<file path="src/rtl/regbank_pkg.sv">
// Shared widths and the write-back entry type for the register-bank write path.
package regbank_pkg;

  localparam int REG_ADDR_W = 6;
  localparam int REG_DATA_W = 32;

  // One pending register write: destination and value.
  typedef struct packed {
    logic [REG_ADDR_W-1:0] addr;
    logic [REG_DATA_W-1:0] data;
  } wb_entry_t;

endpackage : regbank_pkg

</file>
<file path="src/rtl/regbank_writeback_if.sv">
// Valid/ready result channel from the execute/memory stages into the
// write-back queue. The producer uses the master modport and the queue uses
// the slave modport.
interface regbank_writeback_if
  import regbank_pkg::*;
#(
  parameter int ADDR_W = REG_ADDR_W,
  parameter int DATA_W = REG_DATA_W
);

  logic              InValid;
  logic              InReady;
  logic [ADDR_W-1:0] InRegister;
  logic [DATA_W-1:0] InData;

  modport master (
    output InValid,
    output InRegister,
    output InData,
    input  InReady
  );

  modport slave (
    input  InValid,
    input  InRegister,
    input  InData,
    output InReady
  );

endinterface : regbank_writeback_if

</file>
<file path="src/rtl/wb_fifo.sv">
// Generic circular FIFO for write-back entries. It exposes the head entry,
// the fill level, and a read-all view in age order (index 0 = oldest) so the
// parent can search the pending entries.
module wb_fifo
  import regbank_pkg::*;
#(
  parameter int  DEPTH   = 4,
  parameter type entry_t = wb_entry_t,
  localparam int PTR_W   = $clog2(DEPTH),
  localparam int CNT_W   = PTR_W + 1
) (
  input  logic                    clk,
  input  logic                    reset,
  input  logic                    push_i,
  input  entry_t                  wdata_i,
  input  logic                    pop_i,
  output entry_t                  rdata_o,
  output logic                    full_o,
  output logic                    empty_o,
  output logic [CNT_W-1:0]        count_o,
  output entry_t [DEPTH-1:0]      view_o
);

  entry_t             mem_q [DEPTH];
  logic [PTR_W-1:0]   wr_ptr_q, wr_ptr_d;
  logic [PTR_W-1:0]   rd_ptr_q, rd_ptr_d;
  logic [CNT_W-1:0]   count_q, count_d;
  logic               do_push, do_pop;

  assign full_o  = (count_q == CNT_W'(DEPTH));
  assign empty_o = (count_q == '0);
  assign count_o = count_q;
  assign rdata_o = mem_q[rd_ptr_q];

  // Requests are ignored when they would overflow or underflow the storage.
  assign do_push = push_i && !full_o;
  assign do_pop  = pop_i && !empty_o;

  // Next pointer and count values; pointer widths make wrap modulo DEPTH free.
  always_comb begin
    // NOTE: every always_comb output gets a default first so no path can leave it unassigned and infer a latch.
    wr_ptr_d = wr_ptr_q;
    rd_ptr_d = rd_ptr_q;
    count_d  = count_q + CNT_W'(do_push) - CNT_W'(do_pop);
    if (do_push) wr_ptr_d = wr_ptr_q + 1'b1;
    if (do_pop)  rd_ptr_d = rd_ptr_q + 1'b1;
  end

  // Pointer and count state.
  always_ff @(posedge clk or posedge reset) begin
    // NOTE: sequential state uses non-blocking assignments so every register samples pre-edge values.
    if (reset) begin
      wr_ptr_q <= '0;
      rd_ptr_q <= '0;
      count_q  <= '0;
    end else begin
      wr_ptr_q <= wr_ptr_d;
      rd_ptr_q <= rd_ptr_d;
      count_q  <= count_d;
    end
  end

  // Entry storage.
  // NOTE: the storage array has no reset; an empty count already marks every slot invalid.
  always_ff @(posedge clk) begin
    if (do_push) mem_q[wr_ptr_q] <= wdata_i;
  end

  // Age-ordered view of all slots, starting at the head.
  always_comb begin
    for (int i = 0; i < DEPTH; i++) begin
      view_o[i] = mem_q[rd_ptr_q + PTR_W'(i)];
    end
  end

endmodule : wb_fifo

</file>
<file path="src/rtl/regbank_writeback.sv">
// Write-back queue in front of the register bank write port.
// Accepts results over a valid/ready channel, drops writes to register 0,
// buffers the rest in order and drains one registered write per cycle unless
// Hold is high.
// Optional feature macro: REGBANK_WB_FORWARD_EN enables newest-value lookup
// for the decode stage; without it LookupHit/LookupData are tied low.
module regbank_writeback
  import regbank_pkg::*;
#(
  parameter int  DEPTH  = 4,
  parameter int  ADDR_W = REG_ADDR_W,
  parameter int  DATA_W = REG_DATA_W,
  localparam int CNT_W  = $clog2(DEPTH) + 1
) (
  input  logic                 clk,
  input  logic                 reset,
  regbank_writeback_if.slave   in_if,
  input  logic                 Hold,
  output logic                 RegWrite,
  output logic [ADDR_W-1:0]    WriteRegister,
  output logic [DATA_W-1:0]    WriteData,
  output logic                 Full,
  output logic                 Empty,
  output logic [CNT_W-1:0]     Count,
  input  logic [ADDR_W-1:0]    LookupRegister,
  output logic                 LookupHit,
  output logic [DATA_W-1:0]    LookupData
);

  typedef struct packed {
    logic [ADDR_W-1:0] addr;
    logic [DATA_W-1:0] data;
  } entry_t;

  entry_t               in_entry;
  entry_t               head;
  entry_t [DEPTH-1:0]   fifo_view;
  logic                 accept, push, pop;

  logic                 regwrite_q, regwrite_d;
  logic [ADDR_W-1:0]    waddr_q, waddr_d;
  logic [DATA_W-1:0]    wdata_q, wdata_d;

  // Ready comes only from the registered fill level; a pop in the same cycle
  // does not open the input.
  assign in_if.InReady = !Full;
  assign accept        = in_if.InValid && in_if.InReady;
  assign push          = accept && (in_if.InRegister != '0);
  assign pop           = !Hold && !Empty;
  assign in_entry      = '{addr: in_if.InRegister, data: in_if.InData};

  wb_fifo #(
    .DEPTH   (DEPTH),
    .entry_t (entry_t)
  ) u_fifo (
    .clk     (clk),
    .reset   (reset),
    .push_i  (push),
    .wdata_i (in_entry),
    .pop_i   (pop),
    .rdata_o (head),
    .full_o  (Full),
    .empty_o (Empty),
    .count_o (Count),
    .view_o  (fifo_view)
  );

  // Output stage next state: strobe only on a pop, address/data hold otherwise.
  always_comb begin
    regwrite_d = pop;
    waddr_d    = waddr_q;
    wdata_d    = wdata_q;
    if (pop) begin
      waddr_d = head.addr;
      wdata_d = head.data;
    end
  end

  // Registered write port to the register bank.
  always_ff @(posedge clk or posedge reset) begin
    if (reset) begin
      regwrite_q <= 1'b0;
      waddr_q    <= '0;
      wdata_q    <= '0;
    end else begin
      regwrite_q <= regwrite_d;
      waddr_q    <= waddr_d;
      wdata_q    <= wdata_d;
    end
  end

  assign RegWrite      = regwrite_q;
  assign WriteRegister = waddr_q;
  assign WriteData     = wdata_q;

`ifdef REGBANK_WB_FORWARD_EN
  logic              lookup_hit;
  logic [DATA_W-1:0] lookup_data;

  // Newest-wins search: output stage first, then queue oldest to newest so
  // later matches override earlier ones.
  always_comb begin
    lookup_hit  = 1'b0;
    lookup_data = '0;
    if (LookupRegister != '0) begin
      if (regwrite_q && (waddr_q == LookupRegister)) begin
        lookup_hit  = 1'b1;
        lookup_data = wdata_q;
      end
      for (int i = 0; i < DEPTH; i++) begin
        if ((CNT_W'(i) < Count) && (fifo_view[i].addr == LookupRegister)) begin
          lookup_hit  = 1'b1;
          lookup_data = fifo_view[i].data;
        end
      end
    end
  end

  assign LookupHit  = lookup_hit;
  assign LookupData = lookup_data;
`else
  logic unused_lookup;

  assign LookupHit     = 1'b0;
  assign LookupData    = '0;
  assign unused_lookup = ^{LookupRegister, fifo_view};
`endif

endmodule : regbank_writeback

</file>
<file path="src/flat_wrapper.sv">
// flat-port wrapper written by rule: the top's interface ports become plain ports
module regbank_writeback_flat import regbank_pkg::*;
#(
  parameter int  DEPTH  = 4,
  parameter int  ADDR_W = REG_ADDR_W,
  parameter int  DATA_W = REG_DATA_W,
  localparam int CNT_W  = $clog2(DEPTH) + 1
)
  (clk, reset, Hold, RegWrite, WriteRegister, WriteData, Full, Empty, Count, LookupRegister, LookupHit, LookupData, in_if_InValid, in_if_InRegister, in_if_InData, in_if_InReady);
  regbank_writeback_if #(.ADDR_W(ADDR_W), .DATA_W(DATA_W)) in_if_i ();
  input  logic clk;
  input  logic reset;
  input  logic Hold;
  output logic RegWrite;
  output logic [ADDR_W-1:0] WriteRegister;
  output logic [DATA_W-1:0] WriteData;
  output logic Full;
  output logic Empty;
  output logic [CNT_W-1:0] Count;
  input  logic [ADDR_W-1:0] LookupRegister;
  output logic LookupHit;
  output logic [DATA_W-1:0] LookupData;
  input wire logic [$bits(in_if_i.InValid)-1:0] in_if_InValid;
  input wire logic [$bits(in_if_i.InRegister)-1:0] in_if_InRegister;
  input wire logic [$bits(in_if_i.InData)-1:0] in_if_InData;
  output wire logic [$bits(in_if_i.InReady)-1:0] in_if_InReady;
  assign in_if_i.InValid = in_if_InValid;
  assign in_if_i.InRegister = in_if_InRegister;
  assign in_if_i.InData = in_if_InData;
  assign in_if_InReady = in_if_i.InReady;
  regbank_writeback #(.DEPTH(DEPTH), .ADDR_W(ADDR_W), .DATA_W(DATA_W)) u_core (.clk(clk), .reset(reset), .in_if(in_if_i), .Hold(Hold), .RegWrite(RegWrite), .WriteRegister(WriteRegister), .WriteData(WriteData), .Full(Full), .Empty(Empty), .Count(Count), .LookupRegister(LookupRegister), .LookupHit(LookupHit), .LookupData(LookupData));
endmodule
</file>
<file path="config.mk">
export PLATFORM = asap7
export DESIGN_NAME = regbank_writeback_flat
export DESIGN_NICKNAME = d
export VERILOG_FILES = /design/src/rtl/regbank_pkg.sv /design/src/rtl/regbank_writeback_if.sv /design/src/rtl/wb_fifo.sv /design/src/rtl/regbank_writeback.sv /design/src/flat_wrapper.sv
export SDC_FILE = /design/constraint.sdc
export NUM_CORES = 1
export LEC_CHECK = 0
export BUFFER_PORTS_ARGS = -buffer_cell BUFx3_ASAP7_75t_R
export CAP_MARGIN = 10
export CELL_PAD_IN_SITES_DETAIL_PLACEMENT = 1
export CELL_PAD_IN_SITES_GLOBAL_PLACEMENT = 1
export CORE_MARGIN = 1
export CORE_UTILIZATION = 38
export CORNER = WC
export DETAILED_ROUTE_END_ITERATION = 10
export PLACE_DENSITY_LB_ADDON = 0.1
export SLEW_MARGIN = 20
export SYNTH_ARGS = -nofsm -noshare
export SYNTH_HDL_FRONTEND = slang
export SYNTH_HIERARCHICAL = 1
export SYNTH_MINIMUM_KEEP_SIZE = 0
export SYNTH_SLANG_ARGS = --single-unit
export TNS_END_PERCENT = 20
</file>
<file path="constraint.sdc">
# times in ps, capacitances in fF
create_clock -name clk -period 610 [get_ports clk]
set_input_delay 0 -clock clk [delete_from_list [all_inputs] [get_ports clk]]
set_output_delay 0 -clock clk [all_outputs]
set_load 5 [all_outputs]
</file>
After elaboration in Yosys (flattened, before gate mapping):

Memory sizes are Yosys's and may differ from the RTL's. A register that Yosys moved wholly into a read port is not among the register bits.
Cells that the tools add are included.

* add/sub/neg operators: 4
* eq/ne operators: 1
* mux-type cells: 2
* reduce and logical (&&, ||, !) cells: 10

Operator list (number)
* $reduce_bool A6 Y1: 1
* $logic_and A1 B1 Y1: 5
* $add A2 B1 Y2 const B: 2
* $add A3 B1 Y3: 1
* $eq A3 B3 Y1 const B: 1
* $logic_not A1 Y1: 3
* $logic_not A3 Y1: 1
* $sub A3 B1 Y3: 1
* $mux W1: 2

* bits in registers: 8
* RAM bits: 152
* bits of input ports: 48
* output and inout bits: 78
* logic and storage cells: 22
* memories: 1

Memories
* u_core.u_fifo.mem_q: words 4, bits a word 38, read ports 1, clocked after Yosys merged registers in 1, wr ports 1, line wb_fifo.sv:24 `entry_t mem_q [DEPTH];`

Longest topological paths before layout:

Gate-level depths: netlist (run 1).

* depth after elaboration: 7
* gate-level depth with buffers: 14
* mapped depth without buffers: 10

Modules after synthesis:

Netlist (run 1), hierarchy kept.

Modules (own cells, without submodules)
* wb_fifo: instances 1, cells an instance 1343, area each 150.451 µm², sequential area each 46.977 µm²
* regbank_writeback: instances 1, cells an instance 210, area each 29.583 µm², sequential area each 14.784 µm²

Least setup slack after synthesis (run 1):

No wires, ideal clock.

* path type: register to register
* from: reg u_core.u_fifo.count_q[1] (netlist: u_core/u_fifo/count_o[1])
* to: reg u_core.u_fifo.count_q[2] (netlist: u_core/u_fifo/count_o[2])
* library setup time: 34.2 ps
* arrival time: 651.8 ps
* required time: 575.8 ps
* slack: -76.0 ps
* cell stages (with the launch flop): 13
* path buffers: 2
* period minus slack after synthesis: 686.0 ps
* path through: DFFASRHQNx1 -> NAND2x2 -> OR2x2 -> INVx1 -> INVx1 -> OA211x2 -> BUFx2 -> BUFx6f -> XOR2x2 -> AND2x2 -> FAx1 -> XNOR2x2 -> XNOR2x2

* word-level cells in the longest chain between the ends: 7
* elaborated cells between the ends (all ways): 11
* those cells by class: add/sub (2); eq/ne (1); reduce/logical (8)

RTL lines
* start, declared: line wb_fifo.sv:27 `logic [CNT_W-1:0] count_q, count_d;`
* start signal, assigned: line wb_fifo.sv:59 `count_q <= count_d;`
* $eq A3 B3 Y1: line wb_fifo.sv:30 `assign full_o = (count_q == CNT_W'(DEPTH));`
* via Full: line flat_wrapper.sv:17 `output logic Full;`
* $logic_not A1 Y1: line regbank_writeback.sv:46 `assign in_if.InReady = !Full;`
* via in_if_InReady: line flat_wrapper.sv:26 `output wire logic [$bits(in_if_i.InReady)-1:0] in_if_InReady;`
* $logic_and A1 B1 Y1: line regbank_writeback.sv:47 `assign accept = in_if.InValid && in_if.InReady;`
* $logic_and A1 B1 Y1: line regbank_writeback.sv:48 `assign push = accept && (in_if.InRegister != '0);`
* via u_core.push: line regbank_writeback.sv:38 `logic accept, push, pop;`
* $logic_and A1 B1 Y1: line wb_fifo.sv:36 `assign do_push = push_i && !full_o;`
* $add A3 B1 Y3: line wb_fifo.sv:44 `count_d = count_q + CNT_W'(do_push) - CNT_W'(do_pop);`
* $sub A3 B1 Y3: line wb_fifo.sv:44
* via u_core.u_fifo.count_d[2]: line wb_fifo.sv:27

The timed path passes the listed nets, and every way through them passes these cells.
A chain may end at the register's enable or synchronous reset.

Final worst setup path (run 1):

* from: reg u_core.u_fifo.count_q[0] (netlist: u_core/u_fifo/count_o[0])
* to: mem u_core/u_fifo/mem_q[2][24] (netlist name)

* word-level cells in the longest chain between the ends: 7

RTL lines
* $eq A3 B3 Y1 *: line wb_fifo.sv:30
* $logic_not A1 Y1 *: line wb_fifo.sv:36, regbank_writeback.sv:46
* $logic_and A1 B1 Y1: line regbank_writeback.sv:47
* $logic_and A1 B1 Y1: line regbank_writeback.sv:48
* $logic_and A1 B1 Y1 *: line wb_fifo.sv:36
* $mux W1 *: line wb_fifo.sv:66 `if (do_push) mem_q[wr_ptr_q] <= wdata_i;`
* $mux W1 (not written as such) *: line wb_fifo.sv:66
* end, declared: line wb_fifo.sv:24

Mark *: on every way between the ends. The rest lies on a longest branch, timed or not.

==> summary.md, run 1 <==
| Metric | Value |
|---|---|
| Hold Path Class | `in -> async` |
| Mapped Avg Cell Area | `0.1298 sq um` |
| Setup ws final | `33.73 ps` |
| Switching power | `634.8 uW` |
| Fmax | `1735 MHz` |
| CP required | `716 ps` |
| Status | `complete, no violations` |
| M3 Wirelength | `1.412 mm` |
| TritonCTS Buffers | `17` |
| First-pass GRT wire length | `4.584 mm` |
| Final WL | `2.899 mm` |
| Crit end category | `flop` |
| Routed length per instance | `1.939 um` |
| Power Total | `1862 uW` |
| Core Area | `358.2 sq um` |
| Global Route Usage Sum | `8.230%` |
| Gate Count Post-Synth | `1058` |
| Initial DRC Count | `157` |
| Die width | `21.01 um` |
| Placer Congestion | `0.5215` |
| Layout cell share with drive strength beyond 1 | `37.34%` |
| Comb power frac | `48.4%` |
| Clk pwr share | `14.6%` |
| Layout Skew | `9.069 ps` |
| Synthesized area | `137.3 sq um` |
| Worst vdd ir | `2.769 mV` |
| Root Driver | `BUFx4` |
| M2 wire length | `1.253 mm` |
| Reg2reg setup slack | `34 ps` |
| Antenna-violating nets left | `0` |
| Setup TNS | `0 ps` |
| Worst r2r src | `u_core/u_fifo/count_o[0]` |
| Largest net degree at the start of global routing | `81` |
| Fillers | `2411` |
| Sw Share | `34.10%` |
| CTS H-tree lvls | `4` |
| Final Slew Violations | `0` |
| Clock transition at path regs | `28 ps` |
| # rows | `70` |
| Antenna diodes | `0` |
| Period utilization | `94.47%` |
| Vias | `9340` |
| Die H | `21.01 um` |
| Worst hold margin | `12.46 ps` |
| Startpoint class of the critical path | `flop` |
| Power density over cell area | `11340 nW/um^2` |
| Worst-margin pin slew | `208.9 ps` |
| Data arrival, critical path | `682 ps` |
| Max Cap Viol | `0` |
| Layout Nets | `1391` |
| Worst rel slew slack | `34.73%` |
| Ys Warns | `34` |
| Leakage power total | `1.751 uW` |
| Flop pwr share | `37.0%` |
| Fin. Hold Viols | `0` |
| R2r endpoint | `u_core/u_fifo/mem_q[2][24]` |
| Internal | `1225 uW` |
| CTS tree | `done` |
| Port Buffer Count | `86` |
| Dpl hpwl | `1.693 mm` |
| Initial core utilization | `38.33%` |
| Placement Setup Slack | `48.21 ps` |
| CTS Buffer Depth | `2` |
| RSZ-0062 raised after global routing | `false` |
| Worst r2r path cells | `11` |
| Clock sink total | `198` |
| Max FO, Critical Path | `30` |
| Vias in the first global route | `9252` |
| CP Class | `reg -> reg` |
| Vias per Instance | `6.247` |
| M4 wire length | `155 um` |
| 1st-pass router iterations | `4` |
| Post-layout minimum cycle time | `576.3 ps` |
| Gr ovfl total | `0` |
| DRC | `0` |
| Final Setup Violations | `0` |
| Ports | `126` |
| Skew-Pair Late Insertion Delay | `129 ps` |
| Layout area overhead | `19.54%` |
| Die area | `441.3 sq um` |
-- layout make-up --
cell class              instances  area (sq um)  share of cell area, %
tie cells                      79         3.455                  2.105
flip-flops and latches        198         61.76                  37.63
clock buffers                  31         6.211                  3.784
multi-input cells             604         57.47                  35.02
well taps                     140         4.082                  2.487
repair buffers                314         25.31                  15.42
clock inverters                 1        0.1021                0.06218
inverters                     128         5.730                  3.491
-- timing repair --
item | in CTS | in global routing
hold buffers | 201 | 0
gates resized for setup | 0 | 1
setup endpoints to repair | 0 | 1
endpoints found under the hold margin | 201 | 0
setup buffers | 0 | 1
-- metrics by stage --
stage / std cells / instance area (sq um) / util, %
final: 1495 / 164.1 / 45.82
after floorplan: 1134 / 140.7 / -
after detailed placement: 1257 / 142.1 / 39.66
after CTS: 1490 / 163.0 / 45.51
after global placement: 1257 / 142.1 / 39.66
after global routing: 1495 / 164.1 / 45.82
-- critical path, cell delays in order (launching register included) --
cell and delay, ps:
DFFASRHQNx1 106, NAND2x2 31, OR2x2 50, INVx4 15, INVx3 10, OA211x2 75, AND2x4 41, OA211x2 57
BUFx4 80, NOR2x1 25, AO21x1 28, BUFx2 26
-- registers in the layout, summed over array words and instances (netlist names) --
signal / cells
u_core/u_fifo/count_o: 3
u_core/RegWrite: 1
u_core/WriteData: 32
u_core/u_fifo/mem_q: 152
u_core/u_fifo/wr_ptr_q: 2
u_core/WriteRegister: 6
u_core/u_fifo/rd_ptr_q: 2
-- power groups by stage --
stage | Clock, uW | Combinational (uW) | Sequential [uW]
final | 272 | 901 | 688
after detailed placement | 0 | 844 | 700
after global placement | 0 | 838 | 700
after floorplan | 0 | 770 | 690
after CTS | 276 | 897 | 690
after global routing | 285 | 955 | 698
-- worst max path at each step --
stage,slack [ps],to,cells past startpoint,startpoint
CTS,21,u_core/u_fifo/mem_q[2][24],11,u_core/u_fifo/count_o[0]
global placement,53,u_core/u_fifo/mem_q[2][25],10,u_core/u_fifo/count_o[0]
detailed placement,48,u_core/u_fifo/mem_q[2][31],10,u_core/u_fifo/count_o[0]
finish,34,u_core/u_fifo/mem_q[2][24],11,u_core/u_fifo/count_o[0]
global route,10,u_core/u_fifo/mem_q[2][24],11,u_core/u_fifo/count_o[0]
floorplan,0.06,u_core/u_fifo/count_o[2],12,u_core/u_fifo/count_o[1]
-- placed cells by master (no fill, tap or decap), drive strengths merged --
| cell type | count |
|---|---|
| NOR2 | 117 |
| TIEHI | 46 |
| OR4 | 1 |
| OR2 | 4 |
| TIELO | 33 |
| OA211 | 44 |
| NAND2 | 79 |
| XOR2 | 2 |
| DFFHQN | 152 |
| OA21 | 77 |
| AND3 | 40 |
| INV | 129 |
| FA | 1 |
| XNOR2 | 4 |
| DFFASRHQN | 46 |
| AND2 | 2 |
| AO21 | 191 |
| OAI21 | 39 |
| OR3 | 2 |
| BUF | 345 |
| AOI21 | 1 |
-- routing by layer --
metal	share of wire (%)	vias to the layer above	GRT usage (%)
M7	0	-	0
M6	0	0	0
M5	2.7	0	1.903
M4	5.3	84	2.174
M3	49	290	17.08
M2	43	5110	18.87
M1	-	3856	-
Note: power is estimated with default switching activity, not from simulation.
==> inputs of run 2 (changes only) <==
--- a/config.mk
+++ b/config.mk
@@ -7,2 +7,3 @@
 export LEC_CHECK = 0
+export ABC_AREA = 1
 export BUFFER_PORTS_ARGS = -buffer_cell BUFx3_ASAP7_75t_R
@@ -16,3 +17,2 @@
 export PLACE_DENSITY_LB_ADDON = 0.1
-export SLEW_MARGIN = 20
 export SYNTH_ARGS = -nofsm -noshare
--- a/constraint.sdc
+++ b/constraint.sdc
@@ -4,2 +4,2 @@
 set_output_delay 0 -clock clk [all_outputs]
-set_load 5 [all_outputs]
+set_load 1 [all_outputs]
==> summary.md, run 2 <==
| Metric | Value |
|---|---|
| Final Setup Violations | `0 (unchanged)` |
| Min-delay src | `Hold` |
| Mapped Avg Cell Area | `0.1293 sq um (-0.37%)` |
| Worst vdd ir | `3.120 mV (+13%)` |
| Flop pwr share | `35.0% (-2.0 points)` |
| Layout Nets | `1576 (+13%)` |
| CP Class | `reg -> reg` |
| Status | `complete, no violations` |
| Global Route Usage Sum | `7.937% (-0.29 points)` |
| Synthesized area | `155.3 sq um (+13%)` |
| Final WL | `3.057 mm (+5.5%)` |
| Reg2reg setup slack | `36 ps (+3 ps)` |
| Die area | `493.5 sq um (+12%)` |
| Initial DRC Count | `124 (-21%)` |
| Worst r2r path cells | `13 (+2)` |
| DRC | `0 (unchanged)` |
| Setup ws final | `36.37 ps (+2.639 ps)` |
| Root Driver | `BUFx4` |
| Port Buffer Count | `86 (unchanged)` |
| Most flops, register | `u_core/u_fifo/mem_q` |
| Internal | `1180 uW (-3.7%)` |
| Top sig layer | `M5` |
| Placer Congestion | `0.5098 (-2.2%)` |
| Routed length per instance | `1.811 um (-6.6%)` |
| Final Slew Violations | `0 (unchanged)` |
| Max FO, Critical Path | `50 (+67%)` |
| Switching power | `744.4 uW (+17%)` |
| CP required | `718 ps (+2 ps)` |
| CTS tree | `done` |
| Layout cell share with drive strength beyond 1 | `33.44% (-3.9 points)` |
| RSZ-0062 raised after global routing | `false` |
| Period utilization | `94.04% (-0.43 points)` |
| Dpl hpwl | `1.866 mm (+10%)` |
| Die H | `22.21 um (+5.7%)` |
| Skew-Pair Late Insertion Delay | `131 ps (+2 ps)` |
| M2 wire length | `1.280 mm (+2.2%)` |
| Largest net degree at the start of global routing | `63 (-22%)` |
| Hold path depth | `5` |
| Layout Skew | `8.279 ps (-0.7901 ps)` |
| TritonCTS Buffers | `17 (unchanged)` |
| Hold Path Class | `in -> reg` |
| Worst rel slew slack | `20.95% (-14 points)` |
| Core Area | `402.4 sq um (+12%)` |
| CTS H-tree lvls | `4 (unchanged)` |
| Data arrival, critical path | `682 ps (about the same)` |
| Placement Setup Slack | `62.53 ps (+14.32 ps)` |
| Hold path endpoint | `u_core/RegWrite` |
| # rows | `74 (+5.7%)` |
| Comb power frac | `51.5% (+3.1 points)` |
| 1st-pass router iterations | `4 (unchanged)` |
| R2r endpoint | `u_core/u_fifo/mem_q[0][21]` |
| Crit end category | `flop` |
| Die width | `22.21 um (+5.7%)` |
| Startpoint class of the critical path | `flop` |
| Clock sink total | `198 (unchanged)` |
| Worst-margin pin slew | `253.0 ps (+44.10 ps)` |
| Commonest cells after routing, fill and taps aside | `NAND2x1, BUFx2, OAI21x1, INVx1, DFFHQNx1` |
| Ports | `126 (unchanged)` |
| Layout area overhead | `20.61%` |
| CTS Buffer Depth | `2 (unchanged)` |
| Fmax | `1743 MHz (+0.46%)` |
| Worst r2r src | `u_core/u_fifo/count_o[0]` |
| M4 wire length | `120 um (-23%)` |
| Commonest non-fill, non-tap cell in the layout | `NAND2x1` |
| Leakage power total | `1.895 uW (+8.2%)` |
| Vias in the first global route | `10340 (+12%)` |
| Gate Count Post-Synth | `1201 (+14%)` |
| Post-layout minimum cycle time | `573.6 ps (-2.638 ps)` |
| First-pass GRT wire length | `4.982 mm (+8.7%)` |
| Clock transition at path regs | `26 ps (about the same)` |
| Vias per Instance | `6.038 (-3.4%)` |
| Ys Warns | `34 (unchanged)` |
| M3 Wirelength | `1.558 mm (+10%)` |
| Initial core utilization | `38.58% (+0.26 points)` |
| Max FFs per register | `152 (unchanged)` |
| Clk pwr share | `13.5% (-1.1 points)` |
| Max Cap Viol | `0 (unchanged)` |
| Gr ovfl total | `0 (unchanged)` |
| Setup TNS | `0 ps (unchanged)` |
| Vias | `10190 (+9.1%)` |
| Fin. Hold Viols | `0 (unchanged)` |
| Power density over cell area | `10290 nW/um^2 (-9.3%)` |
| Sw Share | `38.64% (+4.5 points)` |
| Antenna-violating nets left | `0 (unchanged)` |
| Antenna diodes | `0 (unchanged)` |
[run 2: power by group through the flow]
stage / logic [uW] / clock network (uW) / registers [uW]
floorplan: 828 / 0 / 672
global placement: 936 / 0 / 684
detailed placement: 943 / 0 / 686
CTS: 1000 / 266 / 675
global route: 1060 / 275 / 683
finish: 993 / 260 / 673
[run 2: worst max-delay path by stage]
stage	start	endpoint	slack, ps	cells past startpoint
finish	u_core/u_fifo/count_o[0]	u_core/u_fifo/mem_q[0][21]	36	13
global route	u_core/u_fifo/count_o[0]	u_core/u_fifo/mem_q[0][21]	4	13
CTS	u_core/u_fifo/count_o[0]	u_core/u_fifo/mem_q[0][29]	6	13
detailed placement	u_core/u_fifo/count_o[0]	u_core/u_fifo/mem_q[0][27]	63	11
global placement	u_core/u_fifo/count_o[0]	u_core/u_fifo/mem_q[0][27]	65	11
floorplan	u_core/u_fifo/count_o[1]	u_core/u_fifo/count_o[2]	68	10
[run 2: layout make-up]
| class | instances | area (sq um) |
|---|---|---|
| fillers | 2757 | 215.2 |
| repair buffers | 354 | 28.43 |
| tie cells | 79 | 3.455 |
| inverters | 163 | 7.246 |
| clock inverters | 6 | 0.5395 |
| flip-flops and latches | 198 | 61.76 |
| multi-input cells | 714 | 76.15 |
| clock buffers | 26 | 5.380 |
| well taps | 148 | 4.316 |
[run 2: per-stage QoR]
| stage | std cells | hold WS [ps] | area (sq um) | utilization [%] | power (uW) |
|---|---|---|---|---|---|
| CTS | 1688 | 0.1394 | 187.0 | 46.47 | 1943 |
| floorplan | 1277 | -5.491 | 158.6 | - | 1499 |
| global placement | 1419 | 33.66 | 163.8 | 40.70 | 1620 |
| global route | 1688 | 6.076 | 187.3 | 46.54 | 2017 |
| detailed placement | 1419 | 33.01 | 163.8 | 40.70 | 1629 |
| finish | 1688 | 13.77 | 187.3 | 46.54 | 1926 |
[run 2: repair_timing]
item                                   4_1_cts  5_1_grt
gates resized for setup                      0       10
setup endpoints to repair                    0       37
endpoints found under the hold margin      208        0
hold buffers                               237        0
setup buffers                                0        0
[run 2: worst max-delay path, cell delays in order, from the launching register on]
cell	delay (ps)
DFFASRHQNx1	107
NAND2x2	41
NOR2x1	26
INVx1	28
NAND2x1	19
AOI21x1	24
OAI21x1	36
BUFx2	53
NOR2x1	31
BUFx12	66
NAND2x1	23
BUFx2	35
OAI21x1	11
BUFx2	32
[run 2: routing by layer]
layer  GRT usage, %  vias up
M1                -     4280
M2            17.28     5585
M3            17.11      237
M4            1.823       90
M5            2.266        0
M6                0        0
M7                0        -
==> inputs of run 3 (changes only) <==
ABC_AREA = unset   (was 1)
==> summary.md, run 3 (synthesized netlist as in run 1, its figures left out) <==
| Metric | Value |
|---|---|
| Die H | `21.01 um (-5.4%)` |
| Worst rel slew slack | `25.20% (+4.3 points)` |
| Commonest non-fill, non-tap cell in the layout | `BUFx2` |
| Hold Path Class | `in -> reg` |
| Commonest cells after routing, fill and taps aside | `BUFx2, AO21x1, DFFHQNx1, INVx1, NOR2x1` |
| Most flops, register | `u_core/u_fifo/mem_q` |
| Placer Congestion | `0.5202 (+2.0%)` |
| Layout Skew | `10.17 ps (+1.888 ps)` |
| Worst r2r src | `u_core/u_fifo/count_o[0]` |
| Global Route Usage Sum | `8.380% (+0.44 points)` |
| Top sig layer | `M5` |
| CTS H-tree lvls | `4 (unchanged)` |
| # rows | `70 (-5.4%)` |
| Clock transition at path regs | `30 ps (+4 ps)` |
| Vias | `9326 (-8.5%)` |
| M3 Wirelength | `1.424 mm (-8.6%)` |
| Initial core utilization | `38.33% (-0.26 points)` |
| Skew-Pair Late Insertion Delay | `130 ps (about the same)` |
| Fmax | `1709 MHz (-2.0%)` |
| Startpoint class of the critical path | `flop` |
| Clock sink total | `198 (unchanged)` |
| Crit. path cell count | `10 (-3)` |
| Largest net degree at the start of global routing | `73 (+16%)` |
| CP Class | `reg -> reg` |
| CTS tree | `done` |
| Max Cap Viol | `0 (unchanged)` |
| CP required | `730 ps (+11 ps)` |
| First-pass GRT wire length | `4.644 mm (-6.8%)` |
| Final WL | `2.963 mm (-3.1%)` |
| Fin. Hold Viols | `0 (unchanged)` |
| DRC | `0 (unchanged)` |
| Status | `complete, no violations` |
| CP top delay family | `simple AND/OR/NAND/NOR gates` |
| Area after DPL | `141.9 sq um (-13%)` |
| Final Setup Violations | `0 (unchanged)` |
| Vias in the first global route | `9224 (-11%)` |
| Antenna diodes | `0 (unchanged)` |
| Min-delay src | `in_if_InData[9]` |
| Slowest cell on the critical path | `DFFASRHQNx1` |
| Post-layout minimum cycle time | `585.1 ps (+11.46 ps)` |
| Max FO, Critical Path | `28 (-44%)` |
| Layout Nets | `1373 (-13%)` |
| Gr ovfl total | `0 (unchanged)` |
| Initial DRC Count | `115 (-7.3%)` |
| Worst setup path startpoint | `u_core/u_fifo/count_o[0]` |
| Power Total | `1754 uW (-8.9%)` |
| Crit end category | `flop` |
| Core Area | `358.2 sq um (-11%)` |
| Die area | `441.3 sq um (-11%)` |
| Layout cell share with drive strength beyond 1 | `36.35% (+2.9 points)` |
| Vias per Instance | `6.314 (+4.6%)` |
| Reg2reg setup slack | `25 ps (-11 ps)` |
| Port Buffer Count | `86 (unchanged)` |
| Max FFs per register | `152 (unchanged)` |
| Period utilization | `95.92% (+1.9 points)` |
| 1st-pass router iterations | `3 (-1)` |
| Antenna-violating nets left | `0 (unchanged)` |
| Data arrival, critical path | `705 ps (+23 ps)` |
| Routed length per instance | `2.006 um (+11%)` |
| M2 wire length | `1.285 mm (+0.39%)` |
| WP buf/inv | `3 (-2)` |
| Root Driver | `BUFx4` |
| TritonCTS Buffers | `17 (unchanged)` |
| Worst r2r path cells | `10 (-3)` |
| CTS Buffer Depth | `2 (unchanged)` |
| Leakage power total | `1.696 uW (-10%)` |
| Crit path cell chain | `NAND2x2 -> OR2x2 -> INVx1 -> INVx1 -> OA211x2 -> AND2x4 -> OA211x2 -> BUFx3 -> NOR2x1 -> AO21x2` |
| Final Core Density | `45.04% (-1.5 points)` |
| Ports | `126 (unchanged)` |
| Worst-margin pin slew | `239.4 ps (-13.60 ps)` |
| Dpl hpwl | `1.691 mm (-9.4%)` |
| Die width | `21.01 um (-5.4%)` |
| Hold path depth | `6 (+1)` |
| M4 wire length | `165 um (+38%)` |
| Layout area overhead | `17.52%` |
| RSZ-0062 raised after global routing | `true` |
| Power density over cell area | `10870 nW/um^2 (+5.7%)` |
| Final Slew Violations | `0 (unchanged)` |
| Final Instance Area | `161.4 sq um (-14%)` |
| Worst vdd ir | `3.381 mV (+8.4%)` |
| CP peak stage delay | `121 ps (+14 ps)` |
-- run 3: cell types whose count changed in the layout (fill, tap and decap cells not counted), moves of 36 or more --
cell     delta
BUFx2      -45
INVx1      -36
OA21x2     -36
OA211x2    +44
NOR2x1    +108
OAI21x1   -153
NAND3x1    -76
AO21x1    +169
NAND2x1   -229
AND3x1     +40
-- run 3: worst min-delay path, cell delays in order --
cell    delay, ps
BUFx2          23
BUFx2          26
BUFx2          27
BUFx3          24
BUFx2          31
AO21x1         32
-- run 3: per-stage QoR --
stage          hold WS, ps  instances  setup WS, ps  TNS, ps
6_report             10.52       1477         24.91        0
5_1_grt              5.463       1477        -2.638   -3.466
4_1_cts              6.288       1477         15.74        0
3_3_place_gp         31.43       1256         39.06        0
2_1_floorplan       -5.491       1134         5.197        0
3_5_place_dp         31.90       1256         33.22        0
-- run 3: per-layer routing --
metal	vias up	global-route usage [%]
M3	318	17.22
M2	5100	19.36
M1	3820	-
M6	0	0
M4	88	2.032
M7	-	0
M5	0	2.200
-- run 3: final cells by class --
| cell class | instances | area, sq um |
|---|---|---|
| Clock inverter | 6 | 0.4374 |
| Timing Repair Buffer | 296 | 23.33 |
| Multi-Input combinational cell | 604 | 57.47 |
| Sequential cell | 198 | 61.76 |
| Tie cell | 79 | 3.455 |
| Tap cell | 140 | 4.082 |
| Clock buffer | 26 | 5.161 |
| Inverter | 128 | 5.657 |
| Fill cell | 2406 | 196.9 |
-- run 3: final timing paths --
path / to
min: u_core/u_fifo/mem_q[2][9]
min reg2reg: u_core/u_fifo/mem_q[1][17]
max reg2reg: u_core/u_fifo/mem_q[2][26]
max in group asynchronous: u_core/WriteData[11]
max: u_core/u_fifo/mem_q[2][26]
min in group asynchronous: u_core/u_fifo/wr_ptr_q[1]
-- run 3: where the power goes --
group / internal, uW / switching [uW]
combinational: 456 / 362
clock: 141 / 107
sequential: 583 / 104
-- run 3: timing repair --
item | in CTS | in global routing
resized for setup | 0 | 3
hold buffers | 189 | 0
endpoints found under the setup margin | 0 | 8
setup buffers | 0 | 0
hold endpoints to repair | 195 | 0
